**config.mk**
```make
export PLATFORM = ihp-sg13g2
export DESIGN_NAME = stopwatch_mux_n
export DESIGN_NICKNAME = d
export VERILOG_FILES = /design/src/rtl/stopwatch_mux_n.sv
export SDC_FILE = /design/constraint.sdc
export NUM_CORES = 1
export LEC_CHECK = 0
export ABC_CLOCK_PERIOD_IN_PS = 1500
export BUFFER_PORTS_ARGS = -buffer_cell sg13g2_buf_2
export CORE_AREA = 24 24 111 200
export CTS_BUF_LIST = sg13g2_buf_8 sg13g2_buf_16
export DETAILED_ROUTE_END_ITERATION = 7
export DIE_AREA = 0 0 135 224
export PLACE_DENSITY = 0.87
export SLEW_MARGIN = 5
export SYNTH_ARGS = -nofsm -noshare
export SYNTH_HDL_FRONTEND = slang
export SYNTH_SLANG_ARGS = --single-unit
```
**constraint.sdc**
```tcl
create_clock -name clk_i -period 1.5 [get_ports clk_i]
set_input_delay 0.15 -clock clk_i [delete_from_list [all_inputs] [get_ports clk_i]]
set_output_delay 0.15 -clock clk_i [all_outputs]
set_load 0.02 [all_outputs]
```
**src/rtl/stopwatch_mux_n.sv**
```systemverilog
// N-digit BCD stopwatch with run/stop, lap freeze, clear, wrap/saturate overflow and a scanned 7-segment driver.
// Count and flags update on the edge after an event; segment pins are registered one cycle behind the scan index.
module stopwatch_mux_n #(
  parameter int DIGITS   = 4,
  parameter int TICK_DIV = 1_000_000,
  parameter int SCAN_DIV = 100_000,
  parameter int DP_POS   = 2,
  parameter int WRAP     = 1
) (
  input  logic                  clk_i,
  input  logic                  rst_i,
  input  logic                  start_stop_i,
  input  logic                  lap_i,
  input  logic                  clear_i,
  output logic [DIGITS-1:0]     an_o,
  output logic [6:0]            bcd_o,
  output logic                  dp_o,
  output logic                  overflow_o,
  output logic                  running_o,
  output logic [4*DIGITS-1:0]   count_o
);

  localparam int PW = $clog2(TICK_DIV);
  localparam int SW = (SCAN_DIV > 1) ? $clog2(SCAN_DIV) : 1;
  localparam int IW = $clog2(DIGITS);
  localparam logic [31:0] DP_U = DP_POS;

  typedef enum logic [1:0] {
    ST_STOPPED = 2'd0,
    ST_RUNNING = 2'd1,
    ST_LAP     = 2'd2
  } state_t;

  state_t               state_q, state_d;
  logic [4*DIGITS-1:0]  count_q, count_d;
  logic [4*DIGITS-1:0]  snap_q, snap_d;
  logic [PW-1:0]        presc_q, presc_d;
  logic                 ovf_q, ovf_d;
  logic [SW-1:0]        scan_q;
  logic [IW-1:0]        idx_q;
  logic [DIGITS-1:0]    an_q;
  logic [6:0]           bcd_q;
  logic                 dp_q;

  logic [4*DIGITS-1:0]  inc_cnt;
  logic                 carry;
  logic                 all9;
  logic [4*DIGITS-1:0]  disp;
  logic [3:0]           cur_dig;

  function automatic logic [6:0] seg7(input logic [3:0] d);
    case (d)
      4'd0:    seg7 = 7'h40;
      4'd1:    seg7 = 7'h79;
      4'd2:    seg7 = 7'h24;
      4'd3:    seg7 = 7'h30;
      4'd4:    seg7 = 7'h19;
      4'd5:    seg7 = 7'h12;
      4'd6:    seg7 = 7'h02;
      4'd7:    seg7 = 7'h78;
      4'd8:    seg7 = 7'h00;
      4'd9:    seg7 = 7'h10;
      default: seg7 = 7'h7F;
    endcase
  endfunction

  // Ripple-carry BCD increment; a carry out of the top digit means all-9.
  always_comb begin
    carry   = 1'b1;
    inc_cnt = count_q;
    for (int i = 0; i < DIGITS; i++) begin
      if (carry) begin
        if (count_q[4*i +: 4] == 4'd9) begin
          inc_cnt[4*i +: 4] = 4'd0;
        end else begin
          inc_cnt[4*i +: 4] = count_q[4*i +: 4] + 4'd1;
          carry = 1'b0;
        end
      end
    end
    all9 = carry;
  end

  always_comb begin
    state_d = state_q;
    count_d = count_q;
    snap_d  = snap_q;
    presc_d = presc_q;
    ovf_d   = ovf_q;
    case (state_q)
      ST_STOPPED: begin
        if (clear_i) begin
          count_d = '0;
          presc_d = '0;
          ovf_d   = 1'b0;
        end else if (start_stop_i) begin
          state_d = ST_RUNNING;
          presc_d = '0;
        end
      end
      ST_RUNNING: begin
        if (start_stop_i) begin
          state_d = ST_STOPPED;
        end else if (lap_i) begin
          state_d = ST_LAP;
          snap_d  = count_q;
        end
      end
      ST_LAP: begin
        if (start_stop_i) begin
          state_d = ST_STOPPED;
        end else if (lap_i) begin
          state_d = ST_RUNNING;
        end
      end
      default: state_d = ST_STOPPED;
    endcase
    // Timebase keeps going in the cycle a stop is registered; saturation overrides any event.
    if (state_q == ST_RUNNING || state_q == ST_LAP) begin
      if (presc_q == PW'(TICK_DIV - 1)) begin
        presc_d = '0;
        if (all9) begin
          ovf_d = 1'b1;
          if (WRAP != 0) begin
            count_d = inc_cnt;
          end else begin
            state_d = ST_STOPPED;
          end
        end else begin
          count_d = inc_cnt;
        end
      end else begin
        presc_d = presc_q + PW'(1);
      end
    end
  end

  always_ff @(posedge clk_i) begin
    if (rst_i) begin
      state_q <= ST_STOPPED;
      count_q <= '0;
      snap_q  <= '0;
      presc_q <= '0;
      ovf_q   <= 1'b0;
    end else begin
      state_q <= state_d;
      count_q <= count_d;
      snap_q  <= snap_d;
      presc_q <= presc_d;
      ovf_q   <= ovf_d;
    end
  end

  assign disp = (state_q == ST_LAP) ? snap_q : count_q;

  always_comb begin
    cur_dig = 4'd0;
    for (int i = 0; i < DIGITS; i++) begin
      if (idx_q == IW'(i)) cur_dig = disp[4*i +: 4];
    end
  end

  always_ff @(posedge clk_i) begin
    if (rst_i) begin
      scan_q <= '0;
      idx_q  <= '0;
      an_q   <= '1;
      bcd_q  <= 7'h7F;
      dp_q   <= 1'b1;
    end else begin
      if (scan_q == SW'(SCAN_DIV - 1)) begin
        scan_q <= '0;
        idx_q  <= (idx_q == IW'(DIGITS - 1)) ? '0 : idx_q + IW'(1);
      end else begin
        scan_q <= scan_q + SW'(1);
      end
      an_q  <= ~({{(DIGITS-1){1'b0}}, 1'b1} << idx_q);
      bcd_q <= seg7(cur_dig);
      dp_q  <= (32'(idx_q) != DP_U);
    end
  end

  assign an_o       = an_q;
  assign bcd_o      = bcd_q;
  assign dp_o       = dp_q;
  assign overflow_o = ovf_q;
  assign running_o  = (state_q != ST_STOPPED);
  assign count_o    = count_q;

endmodule

```
**ihp-sg13g2_excerpts/config.mk**
```make
# From ihp-sg13g2/config.mk (excerpt)
# A value set with ?= is a default, which the design's own settings replace.
export DONT_USE_CELLS += \
sg13g2_lgcp_1 \
sg13g2_sighold \
sg13g2_slgcp_1 \
sg13g2_dfrbp_2
export CORE_MARGIN ?= 17.5
export PLACE_DENSITY ?= 0.65
export MIN_ROUTING_LAYER    ?= Metal2
export MAX_ROUTING_LAYER    ?= Metal5
```
**ihp-sg13g2_excerpts/tech.lef**
```lef
# From ihp-sg13g2/lef/sg13g2_tech.lef (excerpt)
LAYER Metal1
  TYPE ROUTING ;
  DIRECTION HORIZONTAL ;
  PITCH 0.42 ;
  WIDTH 0.16 ;
END Metal1
LAYER Metal2
  TYPE ROUTING ;
  DIRECTION VERTICAL ;
  PITCH 0.48 ;
  WIDTH 0.20 ;
END Metal2
LAYER Metal3
  TYPE ROUTING ;
  DIRECTION HORIZONTAL ;
  PITCH 0.42 ;
  WIDTH 0.20 ;
END Metal3
LAYER Metal4
  TYPE ROUTING ;
  DIRECTION VERTICAL ;
  PITCH 0.48 ;
  WIDTH 0.20 ;
END Metal4
LAYER Metal5
  TYPE ROUTING ;
  DIRECTION HORIZONTAL ;
  PITCH 0.42 ;
  WIDTH 0.20 ;
END Metal5
# From ihp-sg13g2/lef/sg13g2_stdcell.lef (excerpt)
SITE CoreSite
  CLASS CORE ;
  SIZE 0.48 BY 3.78 ;
END CoreSite
```
**ihp-sg13g2_excerpts/setRC.tcl**
```tcl
# From ihp-sg13g2/setRC.tcl (excerpt)
# kohm/um and pF/um, for estimates until the routed wires are extracted.
set_layer_rc -layer Metal2 -resistance 2.53519E-03 -capacitance 1.69121E-04
set_layer_rc -layer Metal3 -resistance 1.54329E-03 -capacitance 1.82832E-04
set_layer_rc -layer Metal4 -resistance 6.31424E-04 -capacitance 1.66454E-04
set_layer_rc -layer Metal5 -resistance 6.84051E-04 -capacitance 8.57431E-05
set_wire_rc -signal -resistance 2.07259E-03 -capacitance 1.73072E-04
set_wire_rc -clock -resistance 2.48603E-03 -capacitance 1.44812E-04
```
**ihp-sg13g2_excerpts/cells.lib**
```liberty
/* An excerpt, not the whole library; the values are those that the flow read. It holds, for a
   selection of cell families, the type with the most total area after synthesis (run 1). Some cells
   of the worst setup path after synthesis (run 1) are included. Delay tables are given for some
   arcs of that path, cut to the rows and columns near its slews and loads. The other tables are
   samples, cut to their first index points. Other cells, attributes and tables are omitted. */
/* ihp-sg13g2/lib/sg13g2_stdcell_typ_1p20V_25C.lib */
library (sg13g2_stdcell_typ_1p20V_25C) {
  delay_model : table_lookup;
  capacitive_load_unit (1,pf);
  leakage_power_unit : "1pW";
  time_unit : "1ns";
  voltage_unit : "1V";
  nom_temperature : 25;
  nom_voltage : 1.2;
  operating_conditions (sg13g2_stdcell_typ_1p20V_25C) {
    process : 1;
    temperature : 25;
    voltage : 1.2;
  }
  lu_table_template (TIMING_DELAY_7x7ds1) {
    variable_1 : input_net_transition;
    variable_2 : total_output_net_capacitance;
  }
  power_lut_template (passive_POWER_7x1ds1) {
    variable_1 : input_transition_time;
  }
  cell (sg13g2_a21oi_1) {
    area : 9.072;
    cell_leakage_power : 114.477;
    pin (Y) {
      direction : "output";
      function : "!((A1*A2)+B1)";
    }
    pin (A1) {
      direction : "input";
      capacitance : 0.00301392;
    }
    pin (A2) {
      direction : "input";
      capacitance : 0.00304949;
    }
    pin (B1) {
      direction : "input";
      capacitance : 0.00287829;
    }
  }
  cell (sg13g2_and4_1) {
    area : 14.5152;
    pin (X) {
      direction : "output";
      function : "(A*B*C*D)";
      timing () {
        related_pin : "D";
        timing_sense : positive_unate;
        timing_type : combinational;
        cell_rise (TIMING_DELAY_7x7ds1) {
          index_1 ("0.0186, 0.0966, 0.174");
          index_2 ("0.001, 0.0234");
          values ( \
            "0.139669, 0.222515", \
            "0.167619, 0.250848", \
            "0.188147, 0.272422" \
          );
        }
      }
    }
    pin (A) {
      direction : "input";
      capacitance : 0.00236977;
    }
    pin (B) {
      direction : "input";
      capacitance : 0.00249579;
    }
    pin (C) {
      direction : "input";
      capacitance : 0.00249119;
    }
    pin (D) {
      direction : "input";
      capacitance : 0.00249915;
    }
  }
  cell (sg13g2_buf_4) {
    area : 14.5152;
    pin (X) {
      direction : "output";
      function : "A";
      timing () {
        related_pin : "A";
        timing_sense : positive_unate;
        timing_type : combinational;
        cell_fall (TIMING_DELAY_7x7ds1) {
          index_1 ("0.0186, 0.0966");
          index_2 ("0.001, 0.0936, 0.156");
          values ( \
            "0.0624446, 0.126646, 0.162059", \
            "0.0998451, 0.165055, 0.200625" \
          );
        }
      }
    }
    pin (A) {
      direction : "input";
      capacitance : 0.00370215;
    }
  }
  cell (sg13g2_dfrbpq_1) {
    area : 48.9888;
    cell_leakage_power : 510.516;
    pin (Q) {
      direction : "output";
      function : "IQ";
      timing () {
        related_pin : "CLK";
        timing_sense : non_unate;
        timing_type : rising_edge;
        cell_rise (TIMING_DELAY_7x7ds1) {
          index_1 ("0.0186, 0.0966");
          index_2 ("0.001, 0.0234, 0.039");
          values ( \
            "0.156312, 0.221556, 0.264872", \
            "0.193883, 0.259702, 0.303134" \
          );
        }
      }
    }
    pin (CLK) {
      direction : "input";
      capacitance : 0.00276968;
      internal_power () {
        rise_power (passive_POWER_7x1ds1) {
          index_1 ("0.0186, 0.0966, 0.174");
          values ( \
            "0.0110468, 0.0106605, 0.0106869" \
          );
        }
      }
    }
    pin (D) {
      direction : "input";
      capacitance : 0.00141962;
    }
    pin (RESET_B) {
      direction : "input";
      capacitance : 0.00508666;
    }
    ff (IQ,IQN) {
      clear : "RESET_B'";
      clocked_on : "CLK";
      next_state : "D";
    }
  }
  cell (sg13g2_nand2_1) {
    area : 7.2576;
    cell_leakage_power : 81.2456;
    pin (Y) {
      direction : "output";
      function : "!(A*B)";
    }
    pin (A) {
      direction : "input";
      capacitance : 0.00288593;
    }
    pin (B) {
      direction : "input";
      capacitance : 0.00297812;
    }
  }
  cell (sg13g2_nand4_1) {
    area : 10.8864;
    pin (Y) {
      direction : "output";
      function : "!(A*B*C*D)";
      timing () {
        related_pin : "D";
        timing_sense : negative_unate;
        timing_type : combinational;
        cell_fall (TIMING_DELAY_7x7ds1) {
          index_1 ("0.0186, 0.0966");
          index_2 ("0.001, 0.0234");
          values ( \
            "0.0829563, 0.26089", \
            "0.108794, 0.289985" \
          );
        }
      }
    }
    pin (A) {
      direction : "input";
      capacitance : 0.00287103;
    }
    pin (B) {
      direction : "input";
      capacitance : 0.00301034;
    }
    pin (C) {
      direction : "input";
      capacitance : 0.00302907;
    }
    pin (D) {
      direction : "input";
      capacitance : 0.00299934;
    }
  }
  cell (sg13g2_nor2_1) {
    area : 7.2576;
    cell_leakage_power : 82.9235;
    pin (Y) {
      direction : "output";
      function : "!(A+B)";
    }
    pin (A) {
      direction : "input";
      capacitance : 0.00304068;
    }
    pin (B) {
      direction : "input";
      capacitance : 0.00291906;
    }
  }
  cell (sg13g2_o21ai_1) {
    area : 9.072;
    cell_leakage_power : 126.64;
    pin (Y) {
      direction : "output";
      function : "!((A1+A2)*B1)";
    }
    pin (A1) {
      direction : "input";
      capacitance : 0.00337155;
    }
    pin (A2) {
      direction : "input";
      capacitance : 0.0033406;
    }
    pin (B1) {
      direction : "input";
      capacitance : 0.00320963;
    }
  }
  cell (sg13g2_or2_1) {
    area : 9.072;
    pin (X) {
      direction : "output";
      function : "(A+B)";
      timing () {
        related_pin : "A";
        timing_sense : positive_unate;
        timing_type : combinational;
        cell_fall (TIMING_DELAY_7x7ds1) {
          index_1 ("0.0186, 0.0966");
          index_2 ("0.001, 0.0234");
          values ( \
            "0.0927283, 0.157376", \
            "0.122088, 0.187558" \
          );
        }
      }
    }
    pin (A) {
      direction : "input";
      capacitance : 0.00246875;
    }
    pin (B) {
      direction : "input";
      capacitance : 0.00229712;
    }
  }
}
```
; After elaboration in Yosys (flattened, before gate mapping)
; Memory sizes are Yosys's and may differ from the RTL's. A register that Yosys moved wholly into a read port is not among the register bits.
; Index checks and enable logic that the tools add are counted.
[word_totals]
regBits = 79
romBits = 112
inputBits = 5
memories = 1
[mem_list]
columns = name, words, width, read_ports, rd_ports_with_merged_regs, write_ports, line
row1 = (no name shown), 16, 7, 1, 1, 0, 52  ; case (d)
[classes]
addsub = 7
eq_ne = 19
shift = 1
mux = 41
bitwise = 2
reduce_logical = 10
[ops]
columns = op, n
row1 = $mux 20, 5
row2 = $mux 16, 5
row3 = $mux 4, 11
row4 = $add 20x1->20 const B, 1
row5 = $eq 20x20->1 const B, 1
row6 = $add 17x1->17 const B, 1
row7 = $eq 17x17->1 const B, 1
row8 = $add 4x1->4 const B, 4
row9 = $eq 4x4->1 const B, 4
row10 = $ne 3x3->1 const B, 5
row11 = $mux 2, 7
row12 = $mux 1, 12
row13 = $eq 2x2->1 const B, 3
row14 = $ne 2x2->1 const B, 3
row15 = $pmux 2 s3, 1
row16 = $eq 2x1->1 const B, 2
row17 = $logic_not 2->1, 2
row18 = $not 4->4, 1
row19 = $reduce_and 4->1, 1
row20 = $reduce_bool 2->1, 2
row21 = $shl 1x2->4 const A, 1
row22 = $reduce_and 3->1, 1
row23 = $reduce_bool 3->1, 1
row24 = $add 2x1->2 const B, 1
row25 = 4 further kinds, 4

; Longest topological paths before layout
; Gate-level depths: netlist (run 1).
[logic_depth]
depth_word = 8
ltp_mapped = 10
ltp_nobuf = 6

; Least setup slack after synthesis (run 1)
; Ideal clock, no wire load.
[synth_path]
path_kind = reg2reg
from = register presc_q[16]
to = register count_q[15] (netlist: count_o[15])
setup_ps = 125
arrival_ps = 1184
t_required_ps = 1375
path_slack_ps = 191
path_stages_with_launch = 9
path_buffers = 2
period_less_slack_ps = 1309
cell_sequence = dfrbpq_1 > buf_8 > and4_1 > and4_1 > nand4_1 > or4_1 > buf_4 > or2_1 > a21oi_2
[synth_via]
elab_chain_cells = 3
[synth_rtl]
columns = item, line
row1 = from (decl), 37  ; logic [PW-1:0] presc_q, presc_d;
row2 = from (signal assigned), 149  ; presc_q <= presc_d;
row3 = $eq 20x20->1 (*), 120  ; if (presc_q == PW'(TICK_DIV - 1)) begin
row4 = $mux 16, 120
row5 = $mux 16, 119  ; if (state_q == ST_RUNNING || state_q == ST_LAP) begin
row6 = to (signal assigned), 147  ; count_q <= count_d;
row7 = to (decl), 35  ; logic [4*DIGITS-1:0] count_q, count_d;
; Every way passes the cells marked *; elsewhere a longest branch is shown, timed or not.
; A chain may end at the register's enable or synchronous reset.

; Final worst setup path (run 1)
[layout_path]
from = register presc_q[19]
to = register count_q[7] (netlist: count_o[7])
; The elaborated chain is that of the path after synthesis.

; The excerpt's cells in the synthesized netlist (run 1)
[synth_cells_by_type]
columns = lib_cell, n, total_area_um2
row1 = dfrbpq_1, 85, 4164.0
row2 = a21oi_1, 59, 535.2
row3 = nand2_1, 61, 442.7
row4 = nor2_1, 51, 370.1
row5 = o21ai_1, 35, 317.5
row6 = nand4_1, 16, 174.2
row7 = buf_4, 9, 130.6
row8 = or2_1, 13, 117.9
row9 = and4_1, 6, 87.1
row10 = other types (28), 214, 2505.5
row11 = all cells, 549, 8845.0

; Slew, load and delay along the worst setup path after synthesis (run 1)
; Ideal clock, no wire load.
[synth_launch]
path_kind = reg2reg
launch_clk_at_ns = 0.0000
[synth_arcs]
columns = lib_cell, pins, edges, input_transition_ns, fanout, output_load_pF, cell_delay_ns
row1 = dfrbpq_1, CLK to Q, rise to rise, 0.0000, 1, 0.0087, 0.1698
row2 = buf_8, A to X, rise to rise, 0.0467, 7, 0.0194, 0.0767
row3 = and4_1, A to X, rise to rise, 0.0245, 3, 0.0080, 0.1421
row4 = and4_1, D to X, rise to rise, 0.0583, 1, 0.0031, 0.1618
row5 = nand4_1, D to Y, rise to fall, 0.0397, 3, 0.0085, 0.1498
row6 = or4_1, B to X, fall to fall, 0.1367, 1, 0.0036, 0.2280
row7 = buf_4, A to X, fall to fall, 0.0444, 6, 0.0172, 0.0861
row8 = or2_1, A to X, fall to fall, 0.0290, 1, 0.0060, 0.1111
row9 = a21oi_2, A2 to Y, fall to rise, 0.0372, 1, 0.0014, 0.0588
[synth_capture]
arrival_ns = 1.1841
t_required_ns = 1.3748
path_slack_ns = 0.1907

==> metrics.txt, run 1 <==
# TYPE chip_impl_metric gauge
chip_impl_metric{name="detailroute.via_count",unit=""} 4375
chip_impl_metric{name="drt_pass1_iterations",unit=""} 6
chip_impl_metric{name="final_nets",unit=""} 701
chip_impl_info{name="terminating_pin_of_the_worst_hold_path",value="state_q[1]"} 1
chip_impl_metric{name="cts-root-to-sink-buffers",unit=""} 2
chip_impl_info{name="violations",value="max-fanout violations"} 1
chip_impl_metric{name="p_leak",unit="nW"} 321.6
chip_impl_metric{name="clk-insertion-delay-late",unit="ns"} 0.30
chip_impl_metric{name="reported_max_cap_violation_count",unit=""} 0
chip_impl_metric{name="final.hold.worst_slack",unit="ns"} 0.1083
chip_impl_info{name="worst_r2r_startpoint",value="presc_q[19]"} 1
chip_impl_metric{name="postSynthRegisterBits",unit=""} 85
chip_impl_metric{name="synth_compound_gate_area_share",unit=""} 0.1290
chip_impl_metric{name="hold-path-cell-count",unit=""} 3
chip_impl_metric{name="final_core_utilization",unit=""} 0.7164
chip_impl_metric{name="max_fanout_violation_count",unit=""} 1
chip_impl_metric{name="grt_start_max_net_pins",unit=""} 17
chip_impl_metric{name="worst_rel_slew_slack",unit=""} 0.8632
chip_impl_info{name="main_combinational_cell_family_by_area_after_synthesis",value="simple AND/OR/NAND/NOR gates"} 1
chip_impl_info{name="synth_top_cell_by_area",value="sg13g2_dfrbpq_1"} 1
chip_impl_metric{name="post_synth_and_or_nand_nor_area_fraction",unit=""} 0.2451
chip_impl_metric{name="routed_wire_length_per_instance",unit="µm"} 23.66
chip_impl_metric{name="floorplan.die_area",unit="mm²"} 0.03024
chip_impl_metric{name="timing.final.hold_violations",unit=""} 0
chip_impl_metric{name="globalplace.congestion",unit=""} 0.4891
chip_impl_info{name="worstHoldStart",value="lap_i"} 1
chip_impl_metric{name="clock_skew",unit="ns"} 0.009348
chip_impl_info{name="clockRootBuffer",value="sg13g2_buf_8"} 1
chip_impl_metric{name="drc",unit=""} 0
chip_impl_metric{name="req_time_crit_path",unit="ns"} 1.67
chip_impl_metric{name="syn_avg_cell_area",unit="µm²"} 16.11
chip_impl_metric{name="vias_per_cell",unit=""} 6.206
chip_impl_metric{name="route.antenna.remaining_nets",unit=""} 0
chip_impl_metric{name="cts_sinks",unit=""} 85
chip_impl_metric{name="timing.reg2reg.worst_path_depth",unit=""} 8
chip_impl_metric{name="portBuffers",unit=""} 34
chip_impl_metric{name="dp_hpwl",unit="µm"} 12680
chip_impl_metric{name="grt_first_pass_wirelength",unit="µm"} 26390
chip_impl_metric{name="tightest_slew",unit="ns"} 0.3430
chip_impl_info{name="most-common-layout-cells",value="sg13g2_dfrbpq_1, sg13g2_tiehi, sg13g2_nand2_1"} 1
chip_impl_info{name="startpoint_type",value="register"} 1
chip_impl_metric{name="drt-total-wl",unit="µm"} 16680
chip_impl_metric{name="yosysTopAreaCellShare",unit=""} 0.4708
chip_impl_metric{name="first_global_vias",unit=""} 3961
chip_impl_metric{name="power_density",unit="mW/mm²"} 527.2
chip_impl_metric{name="place.detailed.instances",unit=""} 671
chip_impl_metric{name="synthXorXnorAreaFrac",unit=""} 0.03282
chip_impl_metric{name="cts.clk_slew.worst_paths",unit="ns"} 0.03
chip_impl_metric{name="seq_area_frac_synth",unit=""} 0.4708
chip_impl_metric{name="final_max_slew_viol_count",unit=""} 0
chip_impl_metric{name="power.ir.vdd_worst",unit="mV"} 7.058
chip_impl_metric{name="inserted_clock_buffers",unit=""} 17
chip_impl_metric{name="ff2ff_setup_slack",unit="ns"} 0.05
chip_impl_metric{name="period_share",unit=""} 0.9648
chip_impl_metric{name="yosys.cell_types.count",unit=""} 37
chip_impl_metric{name="areaGrowthSynthToFinish",unit="%"} 19.69
chip_impl_metric{name="critPathMaxFanout",unit=""} 4
chip_impl_info{name="worstReg2RegEnd",value="count_o[7]"} 1
chip_impl_metric{name="postSynthCellCount",unit=""} 549
chip_impl_metric{name="syn_area",unit="mm²"} 0.008845
chip_impl_metric{name="drt-initial-drc-count",unit=""} 384
chip_impl_metric{name="antenna_cells",unit=""} 0
chip_impl_metric{name="core_area",unit="mm²"} 0.01478
chip_impl_metric{name="std_cell_rows",unit=""} 45
chip_impl_info{name="synth_area_leaders",value="sg13g2_dfrbpq_1, sg13g2_a21oi_1, sg13g2_nand2_1"} 1
chip_impl_metric{name="setup_viol",unit=""} 0
chip_impl_info{name="hold_class",value="in2reg"} 1
chip_impl_metric{name="start_util",unit=""} 0.5985
chip_impl_metric{name="gr-total-overflow",unit=""} 0
chip_impl_info{name="ys_dominant_reg_cell",value="sg13g2_dfrbpq_1"} 1
chip_impl_info{name="worstSetupPathType",value="reg2reg"} 1
chip_impl_metric{name="finalNonFillerCells",unit=""} 705
chip_impl_metric{name="worstPathArrival",unit="ns"} 1.62
chip_impl_metric{name="muxShareOfSynthArea",unit=""} 0.04677
chip_impl_metric{name="dieWidth",unit="µm"} 135
chip_impl_metric{name="drive_gt1_frac",unit=""} 0.1191
chip_impl_metric{name="final_critical_delay_including_setup_and_external_delays",unit="ns"} 1.447
chip_impl_info{name="run_status",value="finished, violations left"} 1
chip_impl_metric{name="ys.warnings.count",unit=""} 1
chip_impl_info{name="cts_tree",value="built"} 1
chip_impl_metric{name="grt_antenna_before_repair",unit=""} 0
chip_impl_info{name="cp-end-kind",value="register"} 1
chip_impl_metric{name="grt_usage",unit=""} 0.07656
chip_impl_metric{name="die_h",unit="µm"} 224
chip_impl_metric{name="well_tap_count",unit=""} 0
chip_impl_metric{name="fmax",unit="GHz"} 0.6910
chip_impl_metric{name="cts_htree_levels",unit=""} 4
chip_impl_metric{name="io_pins",unit=""} 35
[flip-flops by register name (all words and copies together) (netlist names), 2 cells and up]
register and count:
an_o 3, bcd_o 7, count_o 16, idx_q 2, presc_q 20, scan_q 17, snap_q 16, state_q 2
[cell type report]
class / count / area (µm²)
Multi-Input combinational cell: 388 / 4026
Tie cell: 85 / 616.9
Clock inverter: 11 / 59.88
Inverter: 19 / 103.4
Sequential cell: 85 / 4164
Fill cell: 669 / 4191
Clock buffer: 17 / 749.3
Timing Repair Buffer: 100 / 867.3
[worst max path at each step]
stage | from | endpoint | slack, ns | cells after the start
after floorplan | presc_q[16] | count_o[15] | 0.19 | 8
after global placement | presc_q[16] | count_o[13] | 0.07 | 7
after detailed placement | presc_q[7] | presc_q[17] | 0.006 | 6
after CTS | presc_q[7] | presc_q[17] | 0.0004 | 6
after global routing | presc_q[19] | count_o[7] | -0.01 | 8
final | presc_q[19] | count_o[7] | 0.05 | 8
[cell usage after synthesis (9+ instances only)]
cell             count
sg13g2_a21oi_1      59
sg13g2_nor2_1       51
sg13g2_dfrbpq_1     85
sg13g2_nand3_1      22
sg13g2_and2_1       13
sg13g2_inv_1        19
sg13g2_buf_2        11
sg13g2_o21ai_1      35
sg13g2_buf_4         9
sg13g2_nand2_1      61
sg13g2_xnor2_1       9
sg13g2_nand4_1      16
sg13g2_buf_1        32
sg13g2_or2_1        13
sg13g2_xor2_1       11
sg13g2_nand3b_1      9
sg13g2_nand2b_1     12
[critical path, stage by stage, from the launching register on]
cell	delay, ns
sg13g2_dfrbpq_1	0.19
sg13g2_and4_1	0.20
sg13g2_and4_1	0.17
sg13g2_nand4_1	0.16
sg13g2_buf_2	0.14
sg13g2_buf_1	0.10
sg13g2_or3_1	0.17
sg13g2_or2_1	0.13
sg13g2_a21oi_2	0.06
[stage by stage]
stage                     setup slack [ns]  cell area [µm²]  setup TNS [ns]  total power [W]
final                              0.05274            10590               0         0.005582
after global routing              -0.01363            10590        -0.02283         0.005721
after CTS                        0.0004418            10520               0         0.005600
after detailed placement          0.006190             9691               0         0.003258
after global placement             0.07330             9691               0         0.003253
after floorplan                     0.1907             9455               0         0.003213
[routing by layer]
metal   track usage  wire (µm)  up-vias
Metal5            0          0        -
Metal1            -          -     2185
Metal4     0.005311       1255        0
Metal2       0.2244       9644     1965
Metal3      0.09041       5779      225
[cells by family after synthesis]
kind of cell | Yosys count
buf+inv | 75
other cells | 1
simple gates | 238
compound gates | 116
flops | 85
xor+xnor | 20
mux | 14
[power by group]
| part | total, W | internal [W] | switching [W] |
|---|---|---|---|
| clock | 0.00234 | 0.00162 | 0.000725 |
| sequential | 0.00307 | 0.00307 | 0.00000679 |
| combinational | 0.000166 | 0.0000511 | 0.000115 |
| total | 0.00558 | 0.00473 | 0.000847 |
[repair_timing]
action	4_1_cts	5_1_grt
resized for setup	1	4
pin swaps	0	6
endpoints found under the hold margin	1	0
setup buffers	0	5
endpoints found under the setup margin	1	14
hold buffers	1	0
Note: power is estimated with default switching activity, not from simulation.
==> run 2, diff against run 1 <==
ABC_AREA = 1   (was default)
CORE_AREA = 24 24 107 192   (was 24 24 111 200)
DIE_AREA = 0 0 131 216   (was 0 0 135 224)
PLACE_DENSITY = 0.88   (was 0.87)
==> metrics.txt, run 2 <==
# TYPE chip_impl_metric gauge
chip_impl_metric{name="drt-initial-drc-count",unit=""} 444
chip_impl_metric{name="clk-insertion-delay-late",unit="ns"} 0.30
chip_impl_metric{name="start_util",unit=""} 0.6011
chip_impl_metric{name="antenna_cells",unit=""} 0
chip_impl_metric{name="power_density",unit="mW/mm²"} 515.0
chip_impl_metric{name="yosysTopAreaCellShare",unit=""} 0.5162
chip_impl_metric{name="grt_antenna_before_repair",unit=""} 0
chip_impl_metric{name="cts_sinks",unit=""} 85
chip_impl_info{name="hold_class",value="in2reg"} 1
chip_impl_metric{name="routedLengthmetal2",unit="µm"} 10500
chip_impl_metric{name="setup_viol",unit=""} 27
chip_impl_metric{name="cts.clk_slew.worst_paths",unit="ns"} 0.03
chip_impl_metric{name="dieWidth",unit="µm"} 131
chip_impl_metric{name="floorplan.die_area",unit="mm²"} 0.02830
chip_impl_info{name="worstHoldStart",value="rst_i"} 1
chip_impl_metric{name="yosys.cell_types.count",unit=""} 30
chip_impl_metric{name="power.total",unit="W"} 0.005740
chip_impl_info{name="setup.worst_path.start",value="presc_q[2]"} 1
chip_impl_metric{name="fmax",unit="GHz"} 0.5661
chip_impl_metric{name="dp_hpwl",unit="µm"} 12670
chip_impl_metric{name="syn_area",unit="mm²"} 0.008067
chip_impl_metric{name="seq_area_frac_synth",unit=""} 0.5162
chip_impl_metric{name="req_time_crit_path",unit="ns"} 1.65
chip_impl_metric{name="syn_avg_cell_area",unit="µm²"} 14.64
chip_impl_info{name="crit_family",value="simple AND/OR/NAND/NOR gates"} 1
chip_impl_info{name="layout_top_registers",value="presc_q (20), scan_q (17)"} 1
chip_impl_info{name="worstSetupPathType",value="reg2reg"} 1
chip_impl_metric{name="period_share",unit=""} 1.178
chip_impl_metric{name="critPathMaxFanout",unit=""} 4
chip_impl_metric{name="worst_rel_slew_slack",unit=""} 0.8814
chip_impl_metric{name="cts_htree_levels",unit=""} 4
chip_impl_metric{name="grt_first_pass_wirelength",unit="µm"} 28450
chip_impl_metric{name="routed_wire_length_per_instance",unit="µm"} 23.99
chip_impl_metric{name="area_of_the_multi_input_gates",unit="mm²"} 0.003482
chip_impl_metric{name="postSynthCellCount",unit=""} 551
chip_impl_metric{name="areaGrowthSynthToFinish",unit="%"} 38.17
chip_impl_info{name="synth_area_leaders",value="sg13g2_dfrbpq_1, sg13g2_a21oi_1, sg13g2_nand2_1"} 1
chip_impl_metric{name="grt_start_max_net_pins",unit=""} 17
chip_impl_info{name="clockRootBuffer",value="sg13g2_buf_8"} 1
chip_impl_metric{name="die_h",unit="µm"} 216
chip_impl_metric{name="final_nets",unit=""} 817
chip_impl_metric{name="drt_pass1_iterations",unit=""} 5
chip_impl_metric{name="grt_usage",unit=""} 0.08770
chip_impl_metric{name="tightest_slew",unit="ns"} 0.2975
chip_impl_metric{name="place_area",unit="mm²"} 0.009406
chip_impl_info{name="startpoint_type",value="register"} 1
chip_impl_info{name="critPathMostFrequentCell",value="sg13g2_inv_2"} 1
chip_impl_metric{name="core_area",unit="mm²"} 0.01342
chip_impl_info{name="most-common-layout-cells",value="sg13g2_buf_1, sg13g2_tiehi, sg13g2_dfrbpq_1"} 1
chip_impl_metric{name="timing.final.hold_violations",unit=""} 0
chip_impl_metric{name="p_leak",unit="nW"} 237.3
chip_impl_info{name="path_cells",value="inv_2, nor3_2, inv_2, buf_1, nor2_2, inv_2, nor2_2, inv_2, nor4_2, nand2_2, buf_2, nor2_2, nor2_2, inv_2, buf_8, nand2_2, a21oi_1"} 1
chip_impl_metric{name="ys.warnings.count",unit=""} 1
chip_impl_info{name="cp-end-kind",value="register"} 1
chip_impl_metric{name="worst_case_setup_margin_in_the_final_layout",unit="ns"} -0.2664
chip_impl_info{name="top_signal_layer_used",value="Metal5"} 1
chip_impl_metric{name="globalplace.congestion",unit=""} 0.5192
chip_impl_metric{name="cts_hold_buf",unit=""} 0
chip_impl_metric{name="first_global_vias",unit=""} 4426
chip_impl_metric{name="route.antenna.remaining_nets",unit=""} 0
chip_impl_metric{name="worstPathArrival",unit="ns"} 1.92
chip_impl_info{name="cts_tree",value="built"} 1
chip_impl_metric{name="largest_register_ffs",unit=""} 20
chip_impl_metric{name="final_core_utilization",unit=""} 0.8306
chip_impl_info{name="most_frequent_cells_after_synthesis",value="sg13g2_dfrbpq_1, sg13g2_inv_1, sg13g2_nand2_1"} 1
chip_impl_metric{name="post_layout_inst_area",unit="mm²"} 0.01115
chip_impl_metric{name="inserted_clock_buffers",unit=""} 17
chip_impl_metric{name="detailroute.via_count",unit=""} 4999
chip_impl_metric{name="clock_skew",unit="ns"} 0.009398
chip_impl_metric{name="metal3_length",unit="µm"} 6383
chip_impl_metric{name="std_cell_rows",unit=""} 43
chip_impl_info{name="yosysMostFrequentCell",value="sg13g2_dfrbpq_1"} 1
chip_impl_info{name="worst_r2r_startpoint",value="presc_q[2]"} 1
chip_impl_metric{name="cts-root-to-sink-buffers",unit=""} 2
chip_impl_metric{name="reported_max_cap_violation_count",unit=""} 0
chip_impl_metric{name="seq_area",unit="mm²"} 0.004171
chip_impl_metric{name="drive_gt1_frac",unit=""} 0.2217
chip_impl_info{name="violations",value="max-fanout violations, negative setup slack"} 1
chip_impl_metric{name="maximum_cell_stage_delay_along_the_critical_path",unit="ns"} 0.19
chip_impl_metric{name="well_tap_count",unit=""} 0
chip_impl_metric{name="pre_cts_ws",unit="ns"} -0.1124
chip_impl_metric{name="num-fill-cells",unit=""} 439
chip_impl_metric{name="drt-total-wl",unit="µm"} 19700
chip_impl_info{name="timing.critical_path.slowest_stage_cell",value="sg13g2_dfrbpq_1"} 1
chip_impl_metric{name="final_critical_delay_including_setup_and_external_delays",unit="ns"} 1.766
chip_impl_metric{name="portBuffers",unit=""} 34
chip_impl_metric{name="drc",unit=""} 0
chip_impl_info{name="ys_dominant_reg_cell",value="sg13g2_dfrbpq_1"} 1
chip_impl_metric{name="metal4_wirelength",unit="µm"} 2805
chip_impl_metric{name="vias_per_cell",unit=""} 6.089
chip_impl_metric{name="gr-total-overflow",unit=""} 0
chip_impl_metric{name="max_fanout_violation_count",unit=""} 1
chip_impl_info{name="run_status",value="finished, violations left"} 1
chip_impl_metric{name="finalNonFillerCells",unit=""} 821
chip_impl_info{name="max_flop_register",value="presc_q"} 1
chip_impl_info{name="synth_top_cell_by_area",value="sg13g2_dfrbpq_1"} 1
chip_impl_metric{name="timing.critical_path.buf_inv",unit=""} 8
chip_impl_metric{name="final_max_slew_viol_count",unit=""} 0
chip_impl_metric{name="place.detailed.instances",unit=""} 724
chip_impl_metric{name="io_pins",unit=""} 35
chip_impl_metric{name="postSynthRegisterBits",unit=""} 85
chip_impl_info{name="grt_setup_unrepaired",value="true"} 1
chip_impl_metric{name="power.ir.vdd_worst",unit="mV"} 4.727
chip_impl_info{name="mostFrequentLayoutCell",value="sg13g2_buf_1"} 1
-- run 2: changes by cell type after synthesis, sizes merged, moves of 7 or more --
cell	change
and2	-12
buf	-31
inv	+66
mux4	-8
nand2	+11
nand2b	-7
nand3	+8
nand3b	-8
nor2b	+8
nor3	+14
o21ai	+12
or2	-13
xor2	-7
-- run 2: worst register-to-register path, delay by kind of cell, from the launching register on --
family	cells	stage delay [ns]
buf+inv	8	0.55
compound gates	1	0.10
simple gates	8	0.79
flops	1	0.19
-- run 2: kinds of logic after synthesis --
| group | Yosys count | synth area share |
|---|---|---|
| other | 1 | 0.0008997 |
| and+or+nand+nor | 222 | 0.2409 |
| DFF | 85 | 0.5162 |
| AOI/OAI and AO/OA | 124 | 0.1430 |
| buffers and inverters | 110 | 0.08278 |
| xor gates and xnor gates | 9 | 0.01620 |
-- run 2: metal layers --
| metal | global-route usage | vias up |
|---|---|---|
| Metal2 | 0.2510 | 2276 |
| Metal4 | 0.01931 | 4 |
| Metal5 | 0 | - |
| Metal3 | 0.1005 | 391 |
| Metal1 | - | 2328 |
-- run 2: cell type report --
cell class	instances	share of cell area
inverter	85	0.04525
tie	85	0.05535
timing repair buffer	183	0.1402
clock buffer	17	0.06723
multi-input combinational	355	0.3124
clock inverter	11	0.005372
sequential	85	0.3742
-- run 2: timing repair --
| action | 4_1_cts | 5_1_grt |
|---|---|---|
| pin swaps | 19 | 42 |
| endpoints found under the setup margin | 22 | 45 |
| gates resized for setup | 38 | 69 |
| setup buffers | 52 | 44 |
-- run 2: final timing paths --
kind | endpoint | slack (ns) | cells past startpoint
setup / recovery | count_o[10] | -0.27 | 17
hold / removal | scan_q[2] | 0.05 | 2
setup reg to reg | count_o[10] | -0.27 | 17
hold reg to reg | snap_q[9] | 0.29 | 2
-- run 2: report_power, final --
group / switching [W] / total, W / internal, W
sequential: 0.0000101 / 0.00311 / 0.00310
clock: 0.000742 / 0.00236 / 0.00162
combinational: 0.000187 / 0.000273 / 0.0000857
total: 0.000940 / 0.00574 / 0.00480
-- run 2: per-stage QoR --
| step | setup TNS, ns | hold slack (ns) |
|---|---|---|
| 2_1_floorplan | -0.001605 | 0.2579 |
| 3_3_place_gp | -0.05881 | 0.2694 |
| 3_5_place_dp | -1.189 | 0.2776 |
| 4_1_cts | -1.548 | 0.03590 |
| 5_1_grt | -8.949 | 0.03329 |
| 6_report | -4.551 | 0.05083 |
==> run 3, diff against run 2 <==
RECOVER_POWER = 50   (was default)
==> metrics.txt, run 3 (same netlist as run 2, synthesis figures left out) <==
# TYPE chip_impl_metric gauge
chip_impl_info{name="run_status",value="finished, violations left"} 1
chip_impl_info{name="violations",value="max-fanout violations, negative setup slack"} 1
chip_impl_metric{name="grt_first_pass_wirelength",unit="µm"} 28450
chip_impl_metric{name="clk-insertion-delay-late",unit="ns"} 0.30
chip_impl_metric{name="detailroute.via_count",unit=""} 4984
chip_impl_info{name="cp-end-kind",value="register"} 1
chip_impl_metric{name="core_area",unit="mm²"} 0.01342
chip_impl_metric{name="largest_register_ffs",unit=""} 20
chip_impl_info{name="most-common-layout-cells",value="sg13g2_buf_1, sg13g2_tiehi, sg13g2_dfrbpq_1"} 1
chip_impl_metric{name="hold-path-cell-count",unit=""} 2
chip_impl_metric{name="route.antenna.remaining_nets",unit=""} 0
chip_impl_metric{name="p_leak",unit="nW"} 236.3
chip_impl_metric{name="worst_case_setup_margin_in_the_final_layout",unit="ns"} -0.2677
chip_impl_info{name="worstReg2RegEnd",value="count_o[10]"} 1
chip_impl_metric{name="worstPathArrival",unit="ns"} 1.92
chip_impl_metric{name="globalplace.congestion",unit=""} 0.5192
chip_impl_info{name="worstSetupPathType",value="reg2reg"} 1
chip_impl_metric{name="first_global_vias",unit=""} 4426
chip_impl_metric{name="cts_htree_levels",unit=""} 4
chip_impl_metric{name="grt_antenna_before_repair",unit=""} 0
chip_impl_metric{name="floorplan.die_area",unit="mm²"} 0.02830
chip_impl_metric{name="routed_wire_length_per_instance",unit="µm"} 24.01
chip_impl_metric{name="io_pins",unit=""} 35
chip_impl_info{name="terminating_pin_of_the_worst_hold_path",value="scan_q[2]"} 1
chip_impl_metric{name="pre_cts_ws",unit="ns"} -0.1124
chip_impl_metric{name="power_frac_comb",unit=""} 0.047
chip_impl_metric{name="finalNonFillerCells",unit=""} 821
chip_impl_metric{name="fmax",unit="GHz"} 0.5657
chip_impl_metric{name="tightest_slew",unit="ns"} 0.2972
chip_impl_metric{name="power.ir.vdd_worst",unit="mV"} 4.691
chip_impl_info{name="worstHoldStart",value="rst_i"} 1
chip_impl_metric{name="reported_max_cap_violation_count",unit=""} 0
chip_impl_metric{name="start_util",unit=""} 0.6011
chip_impl_metric{name="drt_pass1_iterations",unit=""} 4
chip_impl_metric{name="req_time_crit_path",unit="ns"} 1.65
chip_impl_metric{name="std_cell_rows",unit=""} 43
chip_impl_metric{name="drive_gt1_frac",unit=""} 0.1815
chip_impl_metric{name="timing.final.hold_violations",unit=""} 0
chip_impl_metric{name="area_of_the_multi_input_gates",unit="mm²"} 0.003471
chip_impl_metric{name="antenna_cells",unit=""} 0
chip_impl_metric{name="seq_area",unit="mm²"} 0.004171
chip_impl_metric{name="portBuffers",unit=""} 34
chip_impl_metric{name="share_seq_of_total_power",unit=""} 0.542
chip_impl_metric{name="max_fanout_violation_count",unit=""} 1
chip_impl_metric{name="period_share",unit=""} 1.178
chip_impl_metric{name="cts-root-to-sink-buffers",unit=""} 2
chip_impl_metric{name="ff2ff_setup_slack",unit="ns"} -0.27
chip_impl_info{name="clockRootBuffer",value="sg13g2_buf_8"} 1
chip_impl_metric{name="die_h",unit="µm"} 216
chip_impl_metric{name="power.share.clock",unit=""} 0.411
chip_impl_metric{name="areaGrowthSynthToFinish",unit="%"} 37.36
chip_impl_metric{name="grt_start_max_net_pins",unit=""} 17
chip_impl_metric{name="switching_share",unit=""} 0.1637
chip_impl_metric{name="timing.reg2reg.worst_path_depth",unit=""} 17
chip_impl_metric{name="clock_skew",unit="ns"} 0.009306
chip_impl_metric{name="setup_viol",unit=""} 29
chip_impl_metric{name="dp_hpwl",unit="µm"} 12670
chip_impl_metric{name="power_density",unit="mW/mm²"} 517.6
chip_impl_info{name="startpoint_type",value="register"} 1
chip_impl_metric{name="num-fill-cells",unit=""} 459
chip_impl_metric{name="dieWidth",unit="µm"} 131
chip_impl_metric{name="vias_per_cell",unit=""} 6.071
chip_impl_metric{name="final.hold.worst_slack",unit="ns"} 0.05279
chip_impl_metric{name="final_max_slew_viol_count",unit=""} 0
chip_impl_info{name="worst_r2r_startpoint",value="presc_q[2]"} 1
chip_impl_metric{name="well_tap_count",unit=""} 0
chip_impl_info{name="hold_class",value="in2reg"} 1
chip_impl_metric{name="cts.clk_slew.worst_paths",unit="ns"} 0.03
chip_impl_metric{name="cts_sinks",unit=""} 85
chip_impl_metric{name="drt-total-wl",unit="µm"} 19710
chip_impl_info{name="max_flop_register",value="presc_q"} 1
chip_impl_metric{name="internal-power",unit="W"} 0.004796
chip_impl_metric{name="net-switching-power",unit="W"} 0.0009391
chip_impl_metric{name="inserted_clock_buffers",unit=""} 17
chip_impl_metric{name="place.detailed.instances",unit=""} 724
chip_impl_info{name="grt_setup_unrepaired",value="true"} 1
chip_impl_metric{name="critPathMaxFanout",unit=""} 4
chip_impl_info{name="cts_tree",value="built"} 1
chip_impl_metric{name="worst_rel_slew_slack",unit=""} 0.8815
chip_impl_metric{name="power.total",unit="W"} 0.005736
chip_impl_info{name="layout_top_registers",value="presc_q (20), scan_q (17)"} 1
chip_impl_info{name="mostFrequentLayoutCell",value="sg13g2_buf_1"} 1
chip_impl_metric{name="grt_usage",unit=""} 0.08770
chip_impl_metric{name="final_critical_delay_including_setup_and_external_delays",unit="ns"} 1.768
chip_impl_metric{name="gr-total-overflow",unit=""} 0
chip_impl_metric{name="final_nets",unit=""} 817
chip_impl_info{name="setup.worst_path.start",value="presc_q[2]"} 1
chip_impl_metric{name="drt-initial-drc-count",unit=""} 449
chip_impl_metric{name="drc",unit=""} 0
## run 3: cell count changes in the layout (fill, tap and decap cells not counted)
cell            delta
sg13g2_nand2_2     -2
sg13g2_buf_1      +30
sg13g2_buf_2      -30
sg13g2_nor2b_2     -1
sg13g2_nand2_1     +2
sg13g2_nor2b_1     +1
## run 3: layout make-up
cell class                      count  area share
Clock inverter                     11    0.005404
Clock buffer                       17     0.06763
Tie cell                           85     0.05567
Sequential cell                    85      0.3765
Inverter                           85     0.04552
Multi-Input combinational cell    355      0.3132
Timing Repair Buffer              183      0.1361
## run 3: how the worst max path moves through the flow
stage                              to  cells past startpoint
after floorplan           presc_q[19]                     12
after global placement     overflow_o                     14
after detailed placement  count_o[14]                     17
after CTS                 count_o[13]                     17
after global routing      count_o[10]                     17
final                     count_o[10]                     17
## run 3: metal layers
layer | up-vias | part of all wire | wire length [µm] | global-route usage
Metal3 | 386 | 0.32 | 6372 | 0.1005
Metal1 | 2333 | - | - | -
Metal5 | - | 0.00041 | 8 | 0
Metal2 | 2263 | 0.54 | 10560 | 0.2510
Metal4 | 2 | 0.14 | 2764 | 0.01931
## run 3: worst max-delay path, stage by stage, from the launching register on
cell and delay [ns]:
sg13g2_dfrbpq_1 0.19, sg13g2_inv_2 0.04, sg13g2_nor3_2 0.13, sg13g2_inv_2 0.05, sg13g2_buf_1 0.08, sg13g2_nor2_2 0.09
sg13g2_inv_2 0.07, sg13g2_nor2_2 0.08, sg13g2_inv_2 0.05, sg13g2_nor4_2 0.15, sg13g2_nand2_2 0.16, sg13g2_buf_2 0.12
sg13g2_nor2_2 0.07, sg13g2_nor2_2 0.06, sg13g2_inv_2 0.06, sg13g2_buf_8 0.08, sg13g2_nand2_2 0.04, sg13g2_a21oi_1 0.10
## run 3: stage by stage
stage / util / area [µm²] / setup TNS, ns
CTS: 0.7988 / 10720 / -1.548
global route: 0.8257 / 11080 / -9.305
detailed placement: 0.7009 / 9406 / -1.189
floorplan: - / 8676 / -0.001605
global placement: 0.7009 / 9406 / -0.05881
finish: 0.8257 / 11080 / -4.616
## run 3: power by group through the flow
stage	clock, W	combinational [W]	sequential (W)
after CTS	0.00237	0.000224	0.00311
after detailed placement	0	0.000218	0.00313
after global routing	0.00247	0.000292	0.00311
after global placement	0	0.000208	0.00313
final	0.00236	0.000270	0.00311
after floorplan	0	0.000135	0.00314
## run 3: what timing repair did
action / 4_1_cts / 5_1_grt
pin swaps: 19 / 42
hold buffers: 0 / 0
endpoints found under the setup margin: 22 / 45
gates resized for setup: 38 / 69
setup buffers: 52 / 44
